[src/rtl/mem_port_arbiter_pkg.sv]
// Shared encodings for the memory port arbiter: request types and the
// registered response-select field.
package mem_port_arbiter_pkg;

  localparam logic MEM_RD = 1'b0;
  localparam logic MEM_WR = 1'b1;

  typedef enum logic [1:0] {
    RESP_NONE = 2'd0,
    RESP_I    = 2'd1,
    RESP_D    = 2'd2
  } resp_sel_e;

endpackage

[src/rtl/rr_arb2.sv]
// Two-way round-robin pick. req[0]/gnt[0] is the low requester and
// req[1]/gnt[1] is the high one. prio = 1 favours req[1] on a conflict.
module rr_arb2 (
  input  logic [1:0] req,
  input  logic       prio,
  output logic [1:0] gnt
);

  assign gnt[0] = req[0] & (~req[1] | ~prio);
  assign gnt[1] = req[1] & (~req[0] |  prio);

endmodule

[src/rtl/mem_port_arbiter.sv]
// Shares one single-ported memory between instruction fetch and data
// access. The response is registered one cycle after grant, and a
// saturating counter tracks how many cycles both sides collided.
module mem_port_arbiter
  import mem_port_arbiter_pkg::*;
#(
  parameter int unsigned CNT_W      = 16,
  parameter logic        RST_PRIO_D = 1'b1
) (
  input  logic             clk,
  input  logic             rst,
  input  logic             imemreq_val,
  output logic             imemreq_rdy,
  input  logic [31:0]      imemreq_addr,
  output logic             imemresp_val,
  output logic [31:0]      imemresp_data,
  input  logic             dmemreq_val,
  output logic             dmemreq_rdy,
  input  logic             dmemreq_type,
  input  logic [31:0]      dmemreq_addr,
  input  logic [31:0]      dmemreq_wdata,
  output logic             dmemresp_val,
  output logic [31:0]      dmemresp_rdata,
  output logic             memreq_val,
  output logic             memreq_type,
  output logic [31:0]      memreq_addr,
  output logic [31:0]      memreq_wdata,
  input  logic [31:0]      memresp_rdata,
  output logic [CNT_W-1:0] conflict_count
);

  logic             prio_q, prio_d;
  resp_sel_e        resp_sel_q, resp_sel_d;
  logic [31:0]      resp_data_q, resp_data_d;
  logic [CNT_W-1:0] cnt_q, cnt_d;

  logic [1:0] req, gnt;
  logic       conflict;

  // Gating the requests keeps every grant, and therefore every memory
  // write, suppressed while reset is held.
  assign req      = {dmemreq_val, imemreq_val} & {2{~rst}};
  assign conflict = imemreq_val & dmemreq_val;

  rr_arb2 u_rr (
    .req  (req),
    .prio (prio_q),
    .gnt  (gnt)
  );

  assign imemreq_rdy = gnt[0];
  assign dmemreq_rdy = gnt[1];

  always_comb begin
    // NOTE: every output of this block gets a default first so no path
    // leaves it unassigned and a latch can never be inferred.
    memreq_val   = 1'b0;
    memreq_type  = MEM_RD;
    memreq_addr  = '0;
    memreq_wdata = '0;
    resp_sel_d   = RESP_NONE;
    resp_data_d  = '0;
    prio_d       = prio_q;
    cnt_d        = cnt_q;

    if (gnt[1]) begin
      memreq_val   = 1'b1;
      memreq_type  = dmemreq_type;
      memreq_addr  = dmemreq_addr;
      memreq_wdata = dmemreq_wdata;
      resp_sel_d   = RESP_D;
      resp_data_d  = (dmemreq_type == MEM_WR) ? '0 : memresp_rdata;
    end else if (gnt[0]) begin
      memreq_val   = 1'b1;
      memreq_addr  = imemreq_addr;
      resp_sel_d   = RESP_I;
      resp_data_d  = memresp_rdata;
    end

    // The conflict winner loses the next conflict.
    if (conflict) begin
      prio_d = gnt[0];
      if (cnt_q != {CNT_W{1'b1}}) cnt_d = cnt_q + 1'b1;
    end
  end

  // NOTE: state registers use non-blocking assignments so every flop
  // samples the pre-edge values regardless of statement order.
  always_ff @(posedge clk) begin
    if (rst) begin
      prio_q      <= RST_PRIO_D;
      resp_sel_q  <= RESP_NONE;
      resp_data_q <= '0;
      cnt_q       <= '0;
    end else begin
      prio_q      <= prio_d;
      resp_sel_q  <= resp_sel_d;
      resp_data_q <= resp_data_d;
      cnt_q       <= cnt_d;
    end
  end

  assign imemresp_val   = (resp_sel_q == RESP_I);
  assign dmemresp_val   = (resp_sel_q == RESP_D);
  assign imemresp_data  = imemresp_val ? resp_data_q : '0;
  assign dmemresp_rdata = dmemresp_val ? resp_data_q : '0;
  assign conflict_count = cnt_q;

endmodule

[config.mk]
export PLATFORM = ihp-sg13g2
export DESIGN_NAME = mem_port_arbiter
export DESIGN_NICKNAME = d
export VERILOG_FILES = /design/src/rtl/mem_port_arbiter_pkg.sv /design/src/rtl/rr_arb2.sv /design/src/rtl/mem_port_arbiter.sv
export SDC_FILE = /design/constraint.sdc
export NUM_CORES = 1
export LEC_CHECK = 0
export ABC_CLOCK_PERIOD_IN_PS = 1400
export BUFFER_PORTS_ARGS = -buffer_cell sg13g2_buf_4
export CORE_ASPECT_RATIO = 1.2
export CORE_MARGIN = 22
export CORE_UTILIZATION = 41
export DETAILED_ROUTE_END_ITERATION = 8
export PLACE_DENSITY = 0.83
export SETUP_SLACK_MARGIN = 0.15
export SKIP_CTS_REPAIR_TIMING = 1
export SLEW_MARGIN = 20
export SYNTH_ARGS = -nofsm -noshare
export SYNTH_HDL_FRONTEND = slang
export SYNTH_SLANG_ARGS = --single-unit
[constraint.sdc]
create_clock -name clk -period 1.4 [get_ports clk]
set_input_delay 0.14 -clock clk [delete_from_list [all_inputs] [get_ports clk]]
set_output_delay 0.14 -clock clk [all_outputs]
set_load 0.02 [all_outputs]
======== Word level (Yosys, flattened, before mapping) ========
Cells that the tools add are included.
storage, ports and cells
  register bits after elaboration ......... 51
  output and inout port bits .............. 150
  word-level logic and storage cells ...... 34
cells by class
  add/subtract/negate cells ............... 1
  equality and inequality tests ........... 3
  mux-type cells .......................... 13
  bitwise logic cells ..................... 10
  reduce and logical (&&, ||, !) cells .... 2
operators by type and width
  kind                   number
  $mux 32                8
  $add 16x1->16 const B  1
  $ne 16x16->1 const B   1
  $mux 1                 4
  $not 1->1              4
  $and 1x1->1            3
  $and 2x2->2            1
  $eq 2x1->1 const B     1
  $eq 2x2->1 const B     1
  $mux 2                 1
  $or 1x1->1             2
  $reduce_and 2->1       1
  $reduce_or 2->1        1

======== Depth between registers and ports, before layout ========
Gate-level depths: netlist of the first run.
  word-level depth ........................ 7
  depth in mapped cells ................... 7

======== Hierarchy ========
Synthesis of the first run repeated with hierarchy kept, for this count alone.
unflattened totals
  cell total of the unflattened synthesis .. 369
  area total of the unflattened synthesis .. 5334.9 µm²
modules (own cells, without submodules)
  module            instances  cells each  area an instance (µm²)  seq. area each (µm²)
  mem_port_arbiter  1          365         5302.3                  2498.4
  rr_arb2           1          4           32.7                    0.0

======== Worst setup path after synthesis of the first run ========
No wires, ideal clock.
  path type ............................... reg-to-reg
  start ................................... register cnt_q[8] (netlist: conflict_count[8])
  end ..................................... register cnt_q[1] (netlist: conflict_count[1])
  setup time .............................. 0.126 ns
  arrival ................................. 1.043 ns
  data required time ...................... 1.274 ns
  path slack .............................. 0.231 ns
  stages on the path, launching flop included .. 5
  path buffers ............................ 0
  path through ............................ dfrbpq_1 -> nand4_1 -> nor4_2 -> or3_2 -> a21oi_1
on the way
  word-level cells in the longest chain between the ends .. 2
RTL lines
  item                        line                    text
  start: declaration          mem_port_arbiter.sv:35  logic [CNT_W-1:0] cnt_q, cnt_d;
  start signal: assignment    mem_port_arbiter.sv:99  cnt_q <= cnt_d;
  $ne 16x16->1                mem_port_arbiter.sv:83  if (cnt_q != {CNT_W{1'b1}}) cnt_d = cnt_q + 1'b1;
  $reduce_and 2->1 (no line)  -
Every way passes these cells.
A chain may end at the register's enable or synchronous reset.

======== Worst setup path after layout of the first run ========
  start ................................... register prio_q
  end ..................................... output memreq_addr[24]
on the way
  word-level cells in the longest chain between the ends .. 5
  elaborated cells on any way between the ends .. 7
  those cells by class .................... mux: 2; bitwise: 5
RTL lines
  item                      line                    text
  start: declaration        mem_port_arbiter.sv:32  logic prio_q, prio_d;
  start signal: assignment  mem_port_arbiter.sv:96  prio_q <= prio_d;
  $not 1->1                 rr_arb2.sv:9            assign gnt[0] = req[0] & (~req[1] | ~prio);
  $or 1x1->1                rr_arb2.sv:9
  $and 1x1->1               rr_arb2.sv:9
  $mux 32                   mem_port_arbiter.sv:73  end else if (gnt[0]) begin
  $mux 32 (*)               mem_port_arbiter.sv:66  if (gnt[1]) begin
  end: declaration          mem_port_arbiter.sv:26  output logic [31:0] memreq_addr,
Mark *: on every way between the ends. The rest lies on a longest branch, timed or not.

==> impl_metrics.yaml, run 1 <==
logic_synthesis:
  netlist_instances: 361
  yosysMostFrequentCell: "and2_1"
  avgSynthCellArea_um2: 14.66
  yosysUniqueCellTypes: 29
  ys_warn_count: 1
  synthTopCellsByArea: "dfrbpq_1, and2_1, a22oi_1, inv_1, buf_1"
  synth_top_area_cell: "dfrbpq_1"
  yosys-top-cells-count: "and2_1, dfrbpq_1, inv_1, a22oi_1, buf_1"
  synth_ff_type: "dfrbpq_1"
  ys_ff_latch: 51
  yosysSeqAreaShare: 0.4723
  synth_top_cell_area_share: 0.4723
  synth_area_um2: 5291
cells_and_area:
  final_nets: 870
  multi_input_area_um2: 2395
  stdcell_count: 740
  finalInstanceArea_um2: 10640
  drive_gt1_frac: 0.4568
  seqCellArea_um2: 2500
  num-fill-cells: 469
  antenna_cells: 0
  area_delta_synth_final_pct: 101.1
  fin_util: 0.8525
clock_network:
  clk_pin_slew_ns: 0.05
  clk_latency_ns: 0.23
  cts_root_buf: "buf_4"
  ctsLongestPathBuffers: 2
  cts_max_level: 3
  clkSinkCount: 51
  cts_buffers: 9
  cts_tree: "built"
worst_setup_path:
  worstReg2RegStart: "conflict_count[4]"
  slowest_stage: "dfrbpq_2"
  crit_type: "flop to output pin"
  worst-path-buf-inv: 4
  worst_setup_path_start_kind: "flop"
  crit_path_frequent_cell: "buf_8"
  cpPeakStageDelay_ns: 0.19
  worstPathRequired_ns: 1.26
  arrival_ns: 1.12
  worstPathMaxFanout: 8
  crit_start: "prio_q"
  path_cells: "and2_2 > nor2_2 > buf_2 > buf_8 > a22oi_1 > inv_1 > buf_8"
  critPathTopFamily: "buffers and inverters"
  cp-end-kind: "output pin"
detailed_routing:
  wl_per_cell_um: 29.79
  firstDrtPassIters: 4
  vias_per_cell: 5.051
  totalWireLength_um: 22050
  drc: 0
  vias: 3738
  drt_iter0_drc: 245
  antenna_left: 0
timing:
  setup_viol: 0
  fin_crit_sh: 0.9003
  slew_viol_final: 0
  fmax_mhz: 793.4
  hold_viol_final: 0
  drv_fanout: 0
  rsz0062_at_grt: "true"
  tightest_slew_ns: 0.2544
  fin_crit_ns: 1.260
  skew_ns: 0.005420
  slew_headroom: 0.8985
floorplan:
  fp.dieArea_um2: 24880
  taps: 0
  start_util: 0.4238
  core_um2: 12480
  ioPinCount: 283
  chipWidth_um: 147.7
  die_height_um: 168.4
  std_cell_rows: 32
global_routing:
  grt_pass1_vias: 3692
  grt_pass1_wl_um: 30120
  grt_use_total: 0.1142
  grt_max_degree: 9
  grt_overflow: 0
  antenna_found_initial: 0
hold_path:
  worstHoldStart: "memresp_rdata[0]"
  hp-class: "input port to flop"
placed_design:
  dp_cells: 709
  dpl_cell_area_um2: 9894
  globalplace.congestion: 0.6885
  dpl.hpwl_um: 19010
  io_buffers: 282
run_status:
  status: "finished, final reports clean"
power_and_ir_drop:
  p_leak_nw: 241.0
  vdd.ir_drop.worst_mv: 3.981
  total_power_w: 0.003349
  powerDensity_nw_per_um2: 314.7
run:
  max_cap_viol_count: 0
-- worst reg2reg max path, stage by stage, from the launching register on --
cell and delay [ns]:
dfrbpq_1 0.25, nand4_1 0.13, buf_2 0.11, or3_1 0.20, buf_1 0.13, or3_1 0.16, a21oi_1 0.07
-- routing by layer --
metal / vias to the layer above / wire, um / part of all wire / GRT usage
Metal5: - / 0 / 0 / 0
Metal4: 0 / 561 / 0.025 / 0.001667
Metal3: 79 / 9962 / 0.45 / 0.1806
Metal2: 1748 / 11520 / 0.52 / 0.2868
Metal1: 1911 / - / - / -
-- flip-flops by register name, summed over array words and instances (netlist names) --
| register | count |
|---|---|
| conflict_count | 16 |
| prio_q | 1 |
| resp_data_q | 32 |
| resp_sel_q | 2 |
-- metrics by stage --
step | TNS (ns) | setup WS [ns] | hold slack (ns)
detailed placement | 0 | 0.03329 | 0.2916
global placement | 0 | 0.2272 | 0.2905
finish | 0 | 0.1396 | 0.04842
CTS | -0.9444 | -0.1177 | 0.03859
global route | 0 | 0.04203 | 0.01947
floorplan | 0 | 0.2305 | 0.2265
-- cells by family after synthesis --
group / Yosys count / synth area share
and+or+nand+nor: 187 / 0.3344
buffers and inverters: 64 / 0.07718
AOI/OAI and AO/OA: 55 / 0.1051
DFF: 51 / 0.4723
muxes: 2 / 0.006860
xor gates and xnor gates: 1 / 0.002744
other: 1 / 0.001372
-- where the power goes --
group	switching [W]	internal (W)	total [W]
registers	0.0000146	0.00202	0.00203
clock network	0.000312	0.000248	0.000560
logic	0.000307	0.000452	0.000759
total	0.000634	0.00271	0.00335
-- cell type report --
class | instances | area share
sequential | 51 | 0.2350
tie | 51 | 0.03478
inverter | 38 | 0.02012
timing repair buffer | 341 | 0.4702
clock inverter | 5 | 0.002558
multi-input combinational | 245 | 0.2251
clock buffer | 9 | 0.01228
-- final timing paths --
path                        endpoint  slack, ns  cells after the start
setup / recovery     memreq_addr[24]       0.14                      7
hold / removal        resp_data_q[0]       0.05                      2
setup reg to reg  conflict_count[10]       0.21                      6
hold reg to reg        resp_sel_q[1]       0.33                      2
-- cells in the final DEF, fill, tap and decap left out, types with 3 or more instances in the layout --
cell type | Yosys | routed
nor2_1 | 9 | 8
buf_4 | 1 | 270
tiehi | 1 | 51
and2_1 | 132 | 131
nor3_1 | 7 | 7
buf_1 | 22 | 30
nand2_1 | 6 | 6
nand3_1 | 3 | 3
or3_1 | 3 | 3
buf_8 | 0 | 35
inv_2 | 0 | 4
dfrbpq_1 | 51 | 50
inv_1 | 38 | 39
o21ai_1 | 10 | 10
nor2b_1 | 7 | 5
buf_2 | 3 | 14
a21oi_1 | 13 | 12
a22oi_1 | 32 | 32
nand4_1 | 6 | 6
(Power assumes the default switching activity.)
==> run 2: changes to the inputs <==
--- a/config.mk
+++ b/config.mk
@@ -14,3 +14,2 @@
 export PLACE_DENSITY = 0.83
-export SETUP_SLACK_MARGIN = 0.15
 export SKIP_CTS_REPAIR_TIMING = 1
--- a/constraint.sdc
+++ b/constraint.sdc
@@ -3,2 +3,2 @@
 set_output_delay 0.14 -clock clk [all_outputs]
-set_load 0.02 [all_outputs]
+set_load 0.05 [all_outputs]
==> impl_metrics.yaml, run 2 (synthesis gave the netlist of run 1 again) <==
timing:
  fin_crit_ns: 1.285
  skew_ns: 0.003894
  fmax_mhz: 778.4
  final.setup.tns_ns: 0
  slew_headroom: 0.8684
  drv_fanout: 0
  tightest_slew_ns: 0.3299
  fin_crit_sh: 0.9176
  slew_viol_final: 0
  setup_viol: 0
  hold_viol_final: 0
  rsz0062_at_grt: "false"
worst_setup_path:
  cpPeakStageDelay_ns: 0.20
  cp-end-kind: "output pin"
  crit_type: "flop to output pin"
  arrival_ns: 1.14
  path_cells: "nor2b_2 > buf_2 > buf_1 > and2_1 > buf_4"
  worstPathRequired_ns: 1.26
  slowest_stage: "dfrbpq_1"
  worst_setup_path_start_kind: "flop"
  worstPathMaxFanout: 8
detailed_routing:
  antenna_left: 0
  firstDrtPassIters: 4
  totalWireLength_um: 20690
  wl_per_cell_um: 28.66
  drc: 0
  drt_iter0_drc: 281
  vias: 3505
  vias_per_cell: 4.855
clock_network:
  clkSinkCount: 51
  clk_latency_ns: 0.23
  cts_max_level: 3
  ctsLongestPathBuffers: 2
  cts_root_buf: "buf_4"
  clk_pin_slew_ns: 0.05
  cts_buffers: 9
  cts_tree: "built"
cells_and_area:
  final_nets: 852
  final_cell_mix: "buf_4, and2_1, dfrbpq_1, tiehi, inv_1"
  top_register: "resp_data_q"
  drive_gt1_frac: 0.4391
  largest_register_ffs: 32
  finalInstanceArea_um2: 10060
  final_common_cell: "buf_4"
  num-fill-cells: 551
  antenna_cells: 0
  area_delta_synth_final_pct: 90.19
floorplan:
  start_util: 0.4238
  std_cell_rows: 32
  chipWidth_um: 147.7
  taps: 0
  ioPinCount: 283
  die_height_um: 168.4
  core_um2: 12480
  fp.dieArea_um2: 24880
power_and_ir_drop:
  p_seq_frac: 0.601
  p_switching_w: 0.0007384
  p_leak_nw: 249.5
  p_int_w: 0.002641
  powerDensity_nw_per_um2: 335.8
  combPwrFrac: 0.236
  switching_share: 0.2185
  vdd.ir_drop.worst_mv: 4.231
  clock_power_share: 0.163
hold_path:
  hp-class: "input port to flop"
placed_design:
  io_buffers: 282
  dpl.hpwl_um: 18730
  globalplace.congestion: 0.6757
  dpl_cell_area_um2: 9843
global_routing:
  grt_use_total: 0.1136
  grt_max_degree: 9
  grt_pass1_wl_um: 29910
  grt_pass1_vias: 3585
  antenna_found_initial: 0
  grt_overflow: 0
run_status:
  status: "finished, final reports clean"
run:
  max_cap_viol_count: 0
[run 2: cell types whose count changed in the layout (fill, tap and decap cells not counted), moves of 2 or more]
cell   change
inv_1      +4
buf_2      -2
buf_8     -34
buf_4     +22
inv_2      -4
buf_1      -3
[run 2: layer usage]
| layer | up-vias | global-route usage | wire (um) |
|---|---|---|---|
| Metal5 | - | 0 | 0 |
| Metal4 | 0 | 0 | 448 |
| Metal3 | 81 | 0.1806 | 9518 |
| Metal2 | 1552 | 0.2858 | 10720 |
| Metal1 | 1872 | - | - |
[run 2: worst paths after layout]
check        cells past startpoint                  to  slack, ns              start
min reg2reg                      2   conflict_count[5]       0.33  conflict_count[5]
max                              5   imemresp_data[19]       0.12      resp_sel_q[0]
min                              2     resp_data_q[12]       0.05  memresp_rdata[12]
max reg2reg                      5  conflict_count[10]       0.15  conflict_count[1]
[run 2: per-stage QoR]
step	hold slack [ns]	power [W]	util	std cells	setup slack (ns)
after CTS	0.03848	0.003387	0.8012	719	-0.004224
after global placement	0.2905	0.002825	0.7885	705	0.1999
after detailed placement	0.2913	0.002841	0.7885	705	0.1653
after global routing	0.02079	0.003494	0.8061	722	0.02339
final	0.05268	0.003379	0.8061	722	0.1153
after floorplan	0.2265	0.002425	-	411	0.09840
[run 2: layout make-up]
class                      count  area, um2  share of cell area
multi-input combinational    245       2393              0.2378
clock inverter                 5      27.22            0.002705
tie                           51      370.1             0.03678
clock buffer                   9      130.6             0.01298
sequential                    51       2498              0.2483
inverter                      38      206.8             0.02056
timing repair buffer         323       4436              0.4409
[run 2: critical path: cells and delay by family, from the launching register on]
kind	cells	cell delay (ns)
and+or+nand+nor	2	0.28
buffers and inverters	3	0.44
DFF	1	0.20
[run 2: power by group through the flow]
| stage | Sequential (W) | Combinational, W | Clock [W] |
|---|---|---|---|
| 2_1_floorplan | 0.00206 | 0.000369 | 0 |
| 3_3_place_gp | 0.00205 | 0.000771 | 0 |
| 3_5_place_dp | 0.00206 | 0.000784 | 0 |
| 4_1_cts | 0.00203 | 0.000787 | 0.000571 |
| 5_1_grt | 0.00203 | 0.000843 | 0.000622 |
| 6_report | 0.00203 | 0.000797 | 0.000552 |
==> run 3: changes to the inputs <==
Settings changed: ABC_CLOCK_PERIOD_IN_PS 1400 to 1500, CORE_UTILIZATION 41 to 44, PLACE_DENSITY 0.83 to 0.88.
Clock period 1.4 ns to 1.5 ns, I/O delays scaled along.
==> impl_metrics.yaml, run 3 (synthesis gave the netlist of run 1 again) <==
clock_network:
  ctsLongestPathBuffers: 2
  cts_root_buf: "buf_4"
  cts_max_level: 3
  cts_tree: "built"
  clkSinkCount: 51
  cts_buffers: 9
  clk_latency_ns: 0.23
  clk_pin_slew_ns: 0.05
worst_setup_path:
  path_depth: 7
  arrival_ns: 1.23
  worstPathRequired_ns: 1.35
  endpoint: "memreq_addr[1]"
  worstReg2RegStart: "conflict_count[3]"
  path_cells: "inv_1 > a21oi_2 > buf_1 > buf_1 > a22oi_1 > inv_1 > buf_4"
  crit_start: "prio_q"
  cpPeakStageDelay_ns: 0.19
  crit_type: "flop to output pin"
  worst-path-buf-inv: 5
  critPathTopFamily: "buffers and inverters"
  rrSetupSlack_ns: 0.24
  reg2reg_depth: 5
  r2r_end: "conflict_count[9]"
  worst_setup_path_start_kind: "flop"
  worstPathMaxFanout: 8
  cp-end-kind: "output pin"
  slowest_stage: "dfrbpq_1"
placed_design:
  dp_slack_ns: 0.1964
  dpl.hpwl_um: 19080
  globalplace.congestion: 0.7292
  io_buffers: 282
detailed_routing:
  antenna_left: 0
  totalWireLength_um: 20970
  drc: 0
  firstDrtPassIters: 4
  vias_per_cell: 4.985
  drt_iter0_drc: 243
  wl_per_cell_um: 29.17
  vias: 3584
cells_and_area:
  drive_gt1_frac: 0.4242
  largest_register_ffs: 32
  num-fill-cells: 436
  top_register: "resp_data_q"
  antenna_cells: 0
  final_nets: 849
  area_delta_synth_final_pct: 88.89
  final_cell_mix: "buf_4, and2_1, dfrbpq_1, tiehi, inv_1"
  final_common_cell: "buf_4"
floorplan:
  ioPinCount: 283
  chipWidth_um: 144.1
  core_um2: 11700
  taps: 0
  std_cell_rows: 31
  die_height_um: 164.1
  start_util: 0.4522
  fp.dieArea_um2: 23650
timing:
  hold_viol_final: 0
  setup_slack_ns: 0.1196
  fmax_mhz: 724.5
  final.setup.tns_ns: 0
  skew_ns: 0.005381
  drv_fanout: 0
  slew_headroom: 0.8665
  fin_crit_ns: 1.380
  setup_viol: 0
  tightest_slew_ns: 0.3348
  slew_viol_final: 0
  fin_crit_sh: 0.9202
power_and_ir_drop:
  combPwrFrac: 0.235
  vdd.ir_drop.worst_mv: 2.889
  switching_share: 0.2193
  p_switching_w: 0.0006904
  p_seq_frac: 0.602
  powerDensity_nw_per_um2: 315.0
  clock_power_share: 0.163
  p_leak_nw: 213.5
  total_power_w: 0.003148
  p_int_w: 0.002457
global_routing:
  grt_pass1_wl_um: 29710
  grt_overflow: 0
  grt_max_degree: 9
  grt_use_total: 0.1190
  antenna_found_initial: 0
  grt_pass1_vias: 3570
run_status:
  status: "finished, final reports clean"
hold_path:
  hp-class: "input port to flop"
  worstHoldStart: "memresp_rdata[4]"
run:
  max_cap_viol_count: 0
-- run 3: layer usage --
layer | up-vias | GRT usage | wire length (um) | part of all wire
Metal5 | - | 0 | 0 | 0
Metal4 | 0 | 0.004227 | 568 | 0.027
Metal3 | 78 | 0.2000 | 10160 | 0.48
Metal2 | 1642 | 0.2834 | 10250 | 0.49
Metal1 | 1864 | - | - | -
-- run 3: how the worst min path moves through the flow --
| stage | endpoint | depth (start not counted) |
|---|---|---|
| after floorplan | resp_data_q[0] | 1 |
| after global placement | conflict_count[8] | 2 |
| after detailed placement | resp_data_q[21] | 2 |
| after CTS | resp_data_q[3] | 2 |
| after global routing | resp_data_q[21] | 2 |
| final | resp_data_q[4] | 2 |
-- run 3: power by group through the flow --
stage | clock [W] | combinational, W | sequential, W
floorplan | 0 | 0.000344 | 0.00192
CTS | 0.000535 | 0.000735 | 0.00189
finish | 0.000515 | 0.000739 | 0.00189
global placement | 0 | 0.000719 | 0.00192
global route | 0.000577 | 0.000776 | 0.00189
detailed placement | 0 | 0.000733 | 0.00192
-- run 3: metrics by stage --
step / cell area, um2 / utilization / hold WS (ns) / std cells
after global routing: 9994 / 0.8542 / 0.03618 / 719
after detailed placement: 9823 / 0.8396 / 0.3014 / 705
after global placement: 9823 / 0.8396 / 0.3005 / 705
after CTS: 9981 / 0.8531 / 0.05375 / 719
final: 9994 / 0.8542 / 0.06496 / 719
after floorplan: 5654 / - / 0.2365 / 411
-- run 3: cell type report --
type / instances / area [um2] / area share
multi-input combinational: 245 / 2382 / 0.2384
clock inverter: 5 / 27.22 / 0.002723
tie: 51 / 370.1 / 0.03704
timing repair buffer: 320 / 4378 / 0.4381
clock buffer: 9 / 130.6 / 0.01307
sequential: 51 / 2498 / 0.2500
inverter: 38 / 206.8 / 0.02070
